## src/rtl/branch_redirect_ctrl_if.sv

```systemverilog
// Branch-resolution / fetch-redirect bundle between the issue pipeline and the
// redirect controller. The pipeline side is the master, the controller the slave.
interface branch_redirect_ctrl_if;
  logic        s0_jump;
  logic        s0_jaccept;
  logic [31:0] s0_jaddr;
  logic        s1_jump;
  logic        s1_jaccept;
  logic [31:0] s1_jaddr;
  logic        fetch_ready;
  logic        redirect_valid;
  logic [31:0] redirect_addr;
  logic        flush;
  logic        stall_issue;
  logic        s1_kill;
  logic [15:0] branch_cnt;
  logic [15:0] taken_cnt;

  modport master (
    output s0_jump, s0_jaccept, s0_jaddr,
    output s1_jump, s1_jaccept, s1_jaddr,
    output fetch_ready,
    input  redirect_valid, redirect_addr, flush, stall_issue, s1_kill,
    input  branch_cnt, taken_cnt
  );

  modport slave (
    input  s0_jump, s0_jaccept, s0_jaddr,
    input  s1_jump, s1_jaccept, s1_jaddr,
    input  fetch_ready,
    output redirect_valid, redirect_addr, flush, stall_issue, s1_kill,
    output branch_cnt, taken_cnt
  );
endinterface

```

## src/rtl/branch_redirect_ctrl.sv

```systemverilog
// Dual-slot branch redirect controller: picks the oldest taken branch, issues a
// redirect to fetch, then holds flush/stall for a fixed number of cycles.
module branch_redirect_ctrl #(
  parameter int unsigned FLUSH_CYCLES = 2
) (
  input logic                  clk,
  input logic                  rst,
  branch_redirect_ctrl_if.slave bus
);

  typedef enum logic [1:0] {StIdle, StRedirect, StFlush} state_e;

  state_e      state_q, state_d;
  logic [31:0] addr_q, addr_d;
  logic [3:0]  fcnt_q, fcnt_d;
  logic [15:0] branch_cnt_q, branch_cnt_d;
  logic [15:0] taken_cnt_q, taken_cnt_d;

  logic        s0_sel;
  logic        s1_sel;
  logic        kill_s1;
  logic [1:0]  br_inc;
  logic [16:0] br_sum;

  // Slot selection: the older slot always wins when both resolve taken.
  always_comb begin
    s0_sel  = bus.s0_jump & bus.s0_jaccept;
    s1_sel  = ~s0_sel & bus.s1_jump & bus.s1_jaccept;
    kill_s1 = (state_q == StIdle) & s0_sel;
  end

  // Next-state logic for the FSM, target latch, flush counter and statistics.
  always_comb begin
    state_d      = state_q;
    addr_d       = addr_q;
    fcnt_d       = fcnt_q;
    branch_cnt_d = branch_cnt_q;
    taken_cnt_d  = taken_cnt_q;
    // A killed slot 1 is on the wrong path and is not counted as resolved.
    br_inc       = {1'b0, bus.s0_jump} + {1'b0, bus.s1_jump & ~kill_s1};
    br_sum       = {1'b0, branch_cnt_q} + {15'd0, br_inc};

    unique case (state_q)
      StIdle: begin
        branch_cnt_d = br_sum[16] ? 16'hFFFF : br_sum[15:0];
        if (s0_sel || s1_sel) begin
          state_d = StRedirect;
          addr_d  = (s0_sel ? bus.s0_jaddr : bus.s1_jaddr) & ~32'd1;
          if (taken_cnt_q != 16'hFFFF) begin
            taken_cnt_d = taken_cnt_q + 16'd1;
          end
        end
      end
      StRedirect: begin
        if (bus.fetch_ready) begin
          if (FLUSH_CYCLES == 0) begin
            state_d = StIdle;
          end else begin
            state_d = StFlush;
            fcnt_d  = 4'(FLUSH_CYCLES);
          end
        end
      end
      StFlush: begin
        fcnt_d = fcnt_q - 4'd1;
        // Leave on the cycle the counter would hit zero; <= also guards a stray 0.
        if (fcnt_q <= 4'd1) begin
          state_d = StIdle;
          fcnt_d  = 4'd0;
        end
      end
      default: state_d = StIdle;
    endcase
  end

  // State register with synchronous reset; branch inputs are ignored under reset.
  always_ff @(posedge clk) begin
    if (rst) begin
      state_q      <= StIdle;
      addr_q       <= 32'd0;
      fcnt_q       <= 4'd0;
      branch_cnt_q <= 16'd0;
      taken_cnt_q  <= 16'd0;
    end else begin
      state_q      <= state_d;
      addr_q       <= addr_d;
      fcnt_q       <= fcnt_d;
      branch_cnt_q <= branch_cnt_d;
      taken_cnt_q  <= taken_cnt_d;
    end
  end

  assign bus.redirect_valid = (state_q == StRedirect);
  assign bus.redirect_addr  = addr_q;
  assign bus.flush          = (state_q != StIdle);
  assign bus.stall_issue    = (state_q != StIdle);
  assign bus.s1_kill        = kill_s1;
  assign bus.branch_cnt     = branch_cnt_q;
  assign bus.taken_cnt      = taken_cnt_q;

endmodule

```

## src/flat_wrapper.sv

```systemverilog
// flat-port wrapper written by rule: the top's interface ports become plain ports
module branch_redirect_ctrl_flat 
#(
  parameter int unsigned FLUSH_CYCLES = 2
)
  (clk, rst, bus_s0_jump, bus_s0_jaccept, bus_s0_jaddr, bus_s1_jump, bus_s1_jaccept, bus_s1_jaddr, bus_fetch_ready, bus_redirect_valid, bus_redirect_addr, bus_flush, bus_stall_issue, bus_s1_kill, bus_branch_cnt, bus_taken_cnt);
  branch_redirect_ctrl_if bus_i ();
  input logic clk;
  input logic rst;
  input wire logic [$bits(bus_i.s0_jump)-1:0] bus_s0_jump;
  input wire logic [$bits(bus_i.s0_jaccept)-1:0] bus_s0_jaccept;
  input wire logic [$bits(bus_i.s0_jaddr)-1:0] bus_s0_jaddr;
  input wire logic [$bits(bus_i.s1_jump)-1:0] bus_s1_jump;
  input wire logic [$bits(bus_i.s1_jaccept)-1:0] bus_s1_jaccept;
  input wire logic [$bits(bus_i.s1_jaddr)-1:0] bus_s1_jaddr;
  input wire logic [$bits(bus_i.fetch_ready)-1:0] bus_fetch_ready;
  output wire logic [$bits(bus_i.redirect_valid)-1:0] bus_redirect_valid;
  output wire logic [$bits(bus_i.redirect_addr)-1:0] bus_redirect_addr;
  output wire logic [$bits(bus_i.flush)-1:0] bus_flush;
  output wire logic [$bits(bus_i.stall_issue)-1:0] bus_stall_issue;
  output wire logic [$bits(bus_i.s1_kill)-1:0] bus_s1_kill;
  output wire logic [$bits(bus_i.branch_cnt)-1:0] bus_branch_cnt;
  output wire logic [$bits(bus_i.taken_cnt)-1:0] bus_taken_cnt;
  assign bus_i.s0_jump = bus_s0_jump;
  assign bus_i.s0_jaccept = bus_s0_jaccept;
  assign bus_i.s0_jaddr = bus_s0_jaddr;
  assign bus_i.s1_jump = bus_s1_jump;
  assign bus_i.s1_jaccept = bus_s1_jaccept;
  assign bus_i.s1_jaddr = bus_s1_jaddr;
  assign bus_i.fetch_ready = bus_fetch_ready;
  assign bus_redirect_valid = bus_i.redirect_valid;
  assign bus_redirect_addr = bus_i.redirect_addr;
  assign bus_flush = bus_i.flush;
  assign bus_stall_issue = bus_i.stall_issue;
  assign bus_s1_kill = bus_i.s1_kill;
  assign bus_branch_cnt = bus_i.branch_cnt;
  assign bus_taken_cnt = bus_i.taken_cnt;
  branch_redirect_ctrl #(.FLUSH_CYCLES(FLUSH_CYCLES)) u_core (.clk(clk), .rst(rst), .bus(bus_i));
endmodule
```

## config.mk

```make
export PLATFORM = asap7
export DESIGN_NAME = branch_redirect_ctrl_flat
export DESIGN_NICKNAME = d
export VERILOG_FILES = /design/src/rtl/branch_redirect_ctrl_if.sv /design/src/rtl/branch_redirect_ctrl.sv /design/src/flat_wrapper.sv
export SDC_FILE = /design/constraint.sdc
export NUM_CORES = 1
export LEC_CHECK = 0
export BUFFER_PORTS_ARGS = -buffer_cell BUFx4_ASAP7_75t_R
export CORE_MARGIN = 1.2
export CORE_UTILIZATION = 47
export CORNER = WC
export DETAILED_ROUTE_END_ITERATION = 8
export PLACE_DENSITY = 0.78
export SLEW_MARGIN = 20
export SYNTH_ARGS = -nofsm -noshare
export SYNTH_HDL_FRONTEND = slang
export SYNTH_SLANG_ARGS = --single-unit
```

## constraint.sdc

```tcl
# times in ps, capacitances in fF
create_clock -name clk -period 620 [get_ports clk]
set_input_delay 62 -clock clk [delete_from_list [all_inputs] [get_ports clk]]
set_output_delay 62 -clock clk [all_outputs]
set_load 5 [all_outputs]
```

==> results of run 1 <==
tightest hold or removal path, stage by stage:
cell,delay (ps)
BUFx4,29
OR3x1,26
AOI21x1,13
layout by cell type (no fill, tap or decap):
| cell | instances |
|---|---|
| XNOR2x2 | 10 |
| AND2x2 | 5 |
| XNOR2x1 | 1 |
| AOI21x1 | 17 |
| AOI22x1 | 1 |
| OR5x1 | 5 |
| OA211x2 | 37 |
| BUFx2 | 11 |
| NOR3x1 | 1 |
| TIELOx1 | 1 |
| NAND2x2 | 1 |
| AO21x1 | 37 |
| INVx1 | 70 |
| BUFx10 | 2 |
| AND3x1 | 42 |
| OR3x1 | 15 |
| OAI21x1 | 14 |
| OR4x2 | 2 |
| NOR2x1 | 8 |
| OR4x1 | 11 |
| OA21x2 | 3 |
| DFFHQNx1 | 69 |
| AND4x1 | 1 |
| NAND3x1 | 1 |
| BUFx4 | 144 |
| FAx1 | 1 |
| BUFx5 | 1 |
| INVx2 | 1 |
| NAND2x1 | 44 |
| OR2x2 | 4 |
area by class of cell:
class / count / share of cell area [%]
tie: 1 / 0.06431
multi-input combinational: 261 / 38.86
clock buffer: 16 / 2.487
sequential: 69 / 29.58
tap: 78 / 3.344
timing repair buffer: 142 / 21.07
inverter: 71 / 4.587
how the worst min path moves through the flow:
stage | cells past startpoint | startpoint | end
floorplan | 2 | rst | u_core.fcnt_q[3]
global placement | 1 | u_core.bus.branch_cnt[15] | u_core.bus.branch_cnt[15]
detailed placement | 1 | u_core.bus.branch_cnt[15] | u_core.bus.branch_cnt[15]
CTS | 3 | bus_fetch_ready | u_core.state_q[0]
global route | 3 | bus_fetch_ready | u_core.state_q[0]
finish | 3 | bus_fetch_ready | u_core.state_q[0]
routing by layer:
metal	part of all wire, %	GRT usage, %
M6	0	0
M5	5.1	3.549
M4	8.9	2.666
M3	43	14.39
M2	43	20.14
M7	0	0
logic make-up (layout without fill, tap and decap cells):
family / after synthesis / after routing / synth area share, %
other: 1 / 1 / 0.07951
adder cells (fa/ha/maj): 1 / 1 / 0.3711
AO/OA/AOI/OAI: 109 / 109 / 21.12
flip-flops: 69 / 69 / 36.58
AND/OR/NAND/NOR: 140 / 140 / 23.32
XOR/XNOR: 11 / 11 / 3.234
buffers and inverters: 138 / 229 / 15.29
power by group through the flow:
stage	registers, mW	clock network, mW	logic (mW)
3_5_place_dp	0.122	0	0.0675
2_1_floorplan	0.121	0	0.0508
5_1_grt	0.119	0.0753	0.0707
6_report	0.118	0.0707	0.0675
3_3_place_gp	0.122	0	0.0672
4_1_cts	0.118	0.0714	0.0679
cell usage after synthesis:
library cell / n / share of area (%)
AOI22x1: 1 / 0.27
OR3x1: 15 / 2.4
NOR2x1: 8 / 1.3
OR4x1: 11 / 2.0
AND3x1: 42 / 6.7
AO21x1: 37 / 5.9
NAND3x1: 1 / 0.29
DFFHQNx1: 69 / 37
AOI21x1: 17 / 3.6
OA211x2: 37 / 7.8
AND2x2: 5 / 0.80
NAND2x1: 44 / 7.0
OR2x2: 4 / 0.64
BUFx12f: 1 / 0.48
NOR3x1: 1 / 0.29
BUFx2: 62 / 8.2
INVx1: 71 / 5.6
XNOR2x1: 1 / 0.32
OR4x2: 2 / 0.42
OAI21x1: 14 / 3.0
TIELOx1: 1 / 0.080
FAx1: 1 / 0.37
XNOR2x2: 10 / 2.9
OR5x1: 5 / 1.1
BUFx6f: 3 / 0.80
AND4x1: 1 / 0.19
BUFx3: 1 / 0.16
NAND2x2: 1 / 0.27
OA21x2: 3 / 0.56
stage by stage:
stage / power [mW] / utilization [%] / cells
2_1_floorplan: 0.1719 / - / 469
3_3_place_gp: 0.1892 / 58.61 / 622
3_5_place_dp: 0.1896 / 58.61 / 622
4_1_cts: 0.2576 / 60.11 / 638
5_1_grt: 0.2647 / 60.11 / 638
6_report: 0.2564 / 60.11 / 638
sequential cells by signal, indices dropped and copies added (netlist names):
name / flops
u_core.bus.branch_cnt: 16
u_core.bus.redirect_addr: 31
u_core.bus.taken_cnt: 16
u_core.fcnt_q: 4
u_core.state_q: 2
==> results_dict.tcl, run 1 <==
set metrics [dict create \
    outcome "completed" \
    rr_endpoint "u_core.bus.branch_cnt[15]" \
    crit_end "u_core.bus.branch_cnt[15]" \
    setup_slack_ps 62.92 \
    core_area_um2 113.2 \
    crit_fanout 7 \
    rrSetupSlack_ps 63 \
    vias_per_cell 6.583 \
    cts_buffer_depth 2 \
    relSlewSlack_pct 28.79 \
    cts-root-buf "BUFx4" \
    nets 627 \
    cts_tree "done" \
    rr_startpoint "u_core.state_q[0]" \
    place_ws_ps 65.13 \
    io_pins 139 \
    grt_pass1_vias 4031 \
    fin_crit_ps 557.1 \
    whs_ps 20.20 \
    rows 39 \
    dr_total_vias 4200 \
    tns_ps 0 \
    cp.arrival_ps 622 \
    grt-ovfl-total 0 \
    wl_um 1185 \
    grt_usage_pct 8.254 \
    worst_slew_pin_slew_ps 227.9 \
    crit_cells 8 \
    fmax_ghz 1.795 \
    yosysSeqAreaShare_pct 36.58 \
    cts_buffers 9 \
    crit_family "simple AND/OR/NAND/NOR gates" \
    regArea_um2 20.12 \
    skew_ps 5.199 \
    cp-end-kind "flip-flop" \
    startpoint_type "flip-flop" \
    n_fill_cell 633 \
    critPathMaxStageDelay_ps 117 \
    m2Wirelength_um 505 \
    synth_cell_types 29 \
    required_ps 685 \
    start_util_pct 48.61 \
    num_antenna_cells 0 \
    p_leak_nw 965.3 \
    ir_drop_mv 1.807 \
    dr.pass1.iters 4 \
    avgRoutedWirePerCell_um 1.857 \
    sw_frac_of_total_pct 28.10 \
    crit_slowest_cell "DFFHQNx1" \
    fp.dieArea_um2 174.7 \
    wl_m4_um 106 \
    dp_hpwl_um 878.8 \
    syn_area_um2 55.01 \
    multi_input_comb_area_um2 26.43 \
    drt_iter0_drc 107 \
    synth-seq-cells 69 \
    grt_max_degree 61 \
    postRouteAntennaNets 0 \
    netlist_instances 469 \
    period_share_pct 89.85 \
    intPower_mw 0.1834 \
    cp_num_buf_inv 0 \
    finalHoldViolations 0 \
    drive_above_1_share_pct 39.46 \
    pwr-share-clk_pct 27.6 \
    rsz0062_at_grt "false" \
    wl_m3_um 512 \
    power_density_mw_per_mm2 3770 \
    clk-insertion-delay-late_ps 88 \
    syn_nets 541 \
    drv_slew 0 \
    gp_congestion 0.5484 \
    place_area_um2 66.32 \
    p_seq_share_pct 46.1 \
    post-cts-setup-buffers 0 \
    cts-resized-gates 0 \
    crit_chain "NAND2x2, OAI21x1, FAx1, NAND3x1, OR4x1, OR5x1, OR3x1, AOI21x1" \
    drv_cap 0 \
    pwr-share-comb_pct 26.3 \
    cts_sinks 69 \
    cts_max_level 3 \
    io_buffers 135 \
    path_clk_slew_ps 31 \
    drc_errors 0 \
    die_x_um 13.22 \
    yosysWarningCount 1 \
    crit_type "reg -> reg" \
    finish.instance_area_um2 68.02 \
    syn_area_per_cell_um2 0.1173 \
    hp-class "in -> reg" \
    die_h_um 13.22 \
    crit_start "u_core.state_q[0]" \
    cts_hold_buf 0 \
    grt_pass1_wl_um 1935 \
    power_switching_mw 0.07204 \
    setup_viol 0 \
    syn_to_final_growth_pct 23.64 \
    reg2regPathDepth 8 \
]
(Power assumes the default switching activity.)
==> inputs of run 2 (changes only) <==
- ABC_AREA: unset -> 0
- PLACE_DENSITY: 0.78 -> 0.79
- clock period: 620 -> 510 ps (I/O delays scaled with it)
==> results_dict.tcl, run 2 (same netlist as run 1, synthesis figures left out) <==
set metrics [dict create \
    outcome "completed" \
    fp.dieArea_um2 174.7 \
    grt_usage_pct 8.273 \
    m2Wirelength_um 513 \
    cp-end-kind "flip-flop" \
    rows 39 \
    holdPathEnd "u_core.state_q[0]" \
    place_ws_ps 9.815 \
    fmax_ghz 1.983 \
    cts_buffers 9 \
    drive_above_1_share_pct 41.11 \
    hold_start "bus_fetch_ready" \
    clk-insertion-delay-late_ps 89 \
    startpoint_type "flip-flop" \
    skew_ps 5.390 \
    syn_to_final_growth_pct 25.87 \
    power_density_mw_per_mm2 4457 \
    wl_m4_um 127 \
    vias_per_cell 6.706 \
    finalHoldViolations 0 \
    p_leak_nw 990.0 \
    required_ps 576 \
    setup_slack_ps 5.716 \
    die_x_um 13.22 \
    cts_sinks 69 \
    cts-root-buf "BUFx4" \
    finish.instance_area_um2 69.24 \
    setup_viol 0 \
    grt_max_degree 49 \
    ir_drop_mv 1.909 \
    min_path_cells 3 \
    wl_um 1206 \
    start_util_pct 48.61 \
    nets 641 \
    n_fill_cell 582 \
    dr_total_vias 4372 \
    post-route-util_pct 61.19 \
    largest_register_ffs 31 \
    p_total_mw 0.3086 \
    rsz0062_at_grt "true" \
    period_share_pct 98.88 \
    reg2regPathDepth 9 \
    gp_congestion 0.5344 \
    hp-class "in -> reg" \
    crit_type "reg -> reg" \
    cts_max_level 3 \
    avgRoutedWirePerCell_um 1.850 \
    rrSetupSlack_ps 6 \
    die_h_um 13.22 \
    grt_pass1_vias 3948 \
    relSlewSlack_pct 28.18 \
    grt_pass1_wl_um 1911 \
    drv_slew 0 \
    num_antenna_cells 0 \
    io_pins 139 \
    grt-ovfl-total 0 \
    whs_ps 8.405 \
    path_clk_slew_ps 31 \
    layout_commonest_cell "BUFx4" \
    cts_buffer_depth 2 \
    drc_errors 0 \
    dr.pass1.iters 3 \
    worst_slew_pin_slew_ps 229.8 \
    drt_iter0_drc 121 \
    crit_fanout 8 \
    core_area_um2 113.2 \
    rr_startpoint "u_core.state_q[0]" \
    fin_crit_ps 504.3 \
    place_area_um2 67.53 \
    rr_endpoint "u_core.bus.branch_cnt[5]" \
    wl_m3_um 504 \
    dp_hpwl_um 906.9 \
    drv_cap 0 \
    io_buffers 135 \
    crit_start "u_core.state_q[0]" \
    postRouteAntennaNets 0 \
    cp.arrival_ps 570 \
    layout_common_cells "144 x BUFx4, 70 x INVx1, 69 x DFFHQNx1, 43 x NAND2x1, 42 x AND3x1" \
    cts_tree "done" \
]
run 2: stage by stage:
stage	setup TNS, ps	std cells
global route	-60.17	652
CTS	0	651
detailed placement	0	635
floorplan	-592.5	469
finish	0	652
global placement	0	635
run 2: layout make-up:
class	count	area (um2)	area share [%]
clock buffers	16	1.604	2.316
inverters	71	3.120	4.506
multi-input cells	261	26.49	38.26
flip-flops and latches	69	20.12	29.06
well taps	78	2.274	3.285
tie cells	1	0.04374	0.06317
repair buffers	156	15.59	22.51
run 2: power by group:
group | switching [mW] | total [mW] | internal [mW] | leakage, nW
combinational | 0.0419 | 0.0847 | 0.0420 | 781
sequential | 0.00556 | 0.143 | 0.137 | 183
clock | 0.0409 | 0.0812 | 0.0403 | 25.2
run 2: worst max-delay path by stage:
stage                                            to  slack [ps]  depth (start not counted)
after floorplan           u_core.bus.branch_cnt[15]         -55                         10
final                      u_core.bus.branch_cnt[5]           6                          9
after global routing       u_core.bus.branch_cnt[8]          -7                          9
after global placement     u_core.bus.branch_cnt[8]          15                         10
after detailed placement   u_core.bus.branch_cnt[6]          10                          9
after CTS                  u_core.bus.branch_cnt[7]           4                          9
run 2: critical path, stage by stage, from the launching register on:
cell and delay [ps]:
DFFHQNx1 94, NAND2x2 31, OAI21x1 21, FAx1 49, INVx1 26, OR3x1 47, OR5x1 80, OR4x2 74
BUFx6f 39, AOI21x1 19
run 2: layer usage:
| layer | part of all wire, % | global-route usage (%) | vias up |
|---|---|---|---|
| M7 | 0 | 0 | - |
| M1 | - | - | 1716 |
| M4 | 11 | 2.531 | 63 |
| M6 | 0 | 0 | 0 |
| M2 | 43 | 20.62 | 2285 |
| M3 | 42 | 14.09 | 308 |
| M5 | 5.1 | 3.664 | 0 |
run 2: timing repair:
| item | in CTS | in global routing |
|---|---|---|
| setup buffers | 0 | 1 |
| resized for setup | 0 | 1 |
| hold buffers | 0 | 0 |
| endpoints found under the setup margin | 0 | 13 |
| endpoints found under the hold margin | 0 | 0 |
==> inputs of run 3 (changes only) <==
- PLACE_DENSITY: 0.79 -> 0.9
==> results_dict.tcl, run 3 (same netlist as run 1, synthesis figures left out) <==
set metrics [dict create \
    m2Wirelength_um 508 \
    grt_pass1_vias 4047 \
    period_share_pct 96.73 \
    dr_total_vias 4312 \
    worst_slew_pin_slew_ps 238.6 \
    wl_m4_um 124 \
    die_x_um 13.22 \
    ir_drop_mv 2.270 \
    hp-class "in -> reg" \
    hold_start "bus_fetch_ready" \
    power_density_mw_per_mm2 4500 \
    cts_tree "done" \
    drc_errors 0 \
    critPathMaxStageDelay_ps 95 \
    layout_commonest_cell "BUFx4" \
    crit_type "reg -> reg" \
    rr_startpoint "u_core.state_q[0]" \
    die_h_um 13.22 \
    cts_sinks 69 \
    wl_um 1220 \
    required_ps 575 \
    crit_start "u_core.state_q[0]" \
    cts_max_level 3 \
    drv_slew 0 \
    nets 642 \
    num_antenna_cells 0 \
    core_area_um2 113.2 \
    grt-ovfl-total 0 \
    p_total_mw 0.3121 \
    crit_chain "NAND2x2, OAI21x1, FAx1, INVx1, OR3x1, OR5x1, OR4x2, BUFx6f, AOI21x1" \
    p_leak_nw 993.9 \
    fmax_ghz 2.027 \
    path_clk_slew_ps 32 \
    fp.dieArea_um2 174.7 \
    setup_viol 0 \
    tns_ps 0 \
    crit_family "simple AND/OR/NAND/NOR gates" \
    busiest_layer "M2" \
    cts_buffers 9 \
    fin_crit_ps 493.3 \
    drive_above_1_share_pct 41.11 \
    finalHoldViolations 0 \
    start_util_pct 48.61 \
    cts-root-buf "BUFx4" \
    grt_max_degree 49 \
    use_m2_pct 20.75 \
    rows 39 \
    io_pins 139 \
    dr.pass1.iters 4 \
    drv_cap 0 \
    cp.arrival_ps 558 \
    outcome "completed" \
    layout_common_cells "144 x BUFx4, 70 x INVx1, 69 x DFFHQNx1, 43 x NAND2x1, 42 x AND3x1" \
    setup_slack_ps 16.69 \
    vias_per_cell 6.613 \
    cts_buffer_depth 2 \
    dp_hpwl_um 921.6 \
    postRouteAntennaNets 0 \
    grt_usage_pct 8.442 \
    avgRoutedWirePerCell_um 1.871 \
    cp-end-kind "flip-flop" \
    startpoint_type "flip-flop" \
    relSlewSlack_pct 25.44 \
    crit_slowest_cell "DFFHQNx1" \
    wl_m3_um 533 \
    crit_fanout 6 \
    drt_iter0_drc 111 \
    grt_use_m4_pct 2.733 \
    use_m3_pct 14.80 \
    place_ws_ps 13.10 \
    rsz0062_at_grt "true" \
    cts_hold_buf 0 \
    io_buffers 135 \
    grt_pass1_wl_um 1979 \
    clk-insertion-delay-late_ps 89 \
    skew_ps 6.570 \
    gp_congestion 0.5373 \
    syn_to_final_growth_pct 26.05 \
    post-route-util_pct 61.28 \
    cp_num_buf_inv 2 \
    largest_register_ffs 31 \
]
## run 3: cell types whose count changed in the layout (fill, tap and decap cells not counted)
cell,previous run,this run
BUFx10,0,2
BUFx4f,5,1
BUFx3,1,2
BUFx2,19,20
## run 3: path summary, 6_finish.rpt
kind,end,slack (ps),cells after the start
min reg2reg,u_core.bus.branch_cnt[15],87,1
max reg2reg,u_core.bus.branch_cnt[3],17,9
min,u_core.state_q[0],9,3
max,u_core.bus.branch_cnt[3],17,9
## run 3: final cells by class
class	count	area [um2]
multi-input combinational	261	26.49
timing repair buffer	157	15.63
tap	78	2.274
sequential	69	20.12
tie	1	0.04374
inverter	71	3.120
clock buffer	15	1.662
fill	531	43.81
## run 3: tightest hold or removal path: stages
cell and delay, ps:
BUFx4 29, OR3x1 26, AOI21x1 13
## run 3: metrics by stage
| step | cell area, um2 | cells | hold WS [ps] |
|---|---|---|---|
| after floorplan | 55.16 | 469 | 61.84 |
| after global placement | 67.68 | 637 | 85.99 |
| after detailed placement | 67.68 | 637 | 86.14 |
| after CTS | 69.34 | 652 | 5.040 |
| after global routing | 69.34 | 652 | 5.618 |
| final | 69.34 | 652 | 9.071 |
## run 3: timing repair
item | in CTS | in global routing
endpoints found under the hold margin | 0 | 0
setup endpoints to repair | 0 | 6
setup buffers | 0 | 0
resized for setup | 0 | 0
## run 3: layer usage
| metal | vias up | share of wire (%) |
|---|---|---|
| M7 | - | 0 |
| M6 | 0 | 0 |
| M5 | 0 | 4.3 |
| M4 | 60 | 10 |
| M3 | 315 | 44 |
| M2 | 2221 | 42 |
| M1 | 1716 | - |
## run 3: power by group
part / switching (mW) / internal [mW] / leakage (nW)
Combinational: 0.0413 / 0.0417 / 782
Sequential: 0.00598 / 0.137 / 183
Clock: 0.0403 / 0.0448 / 28.1
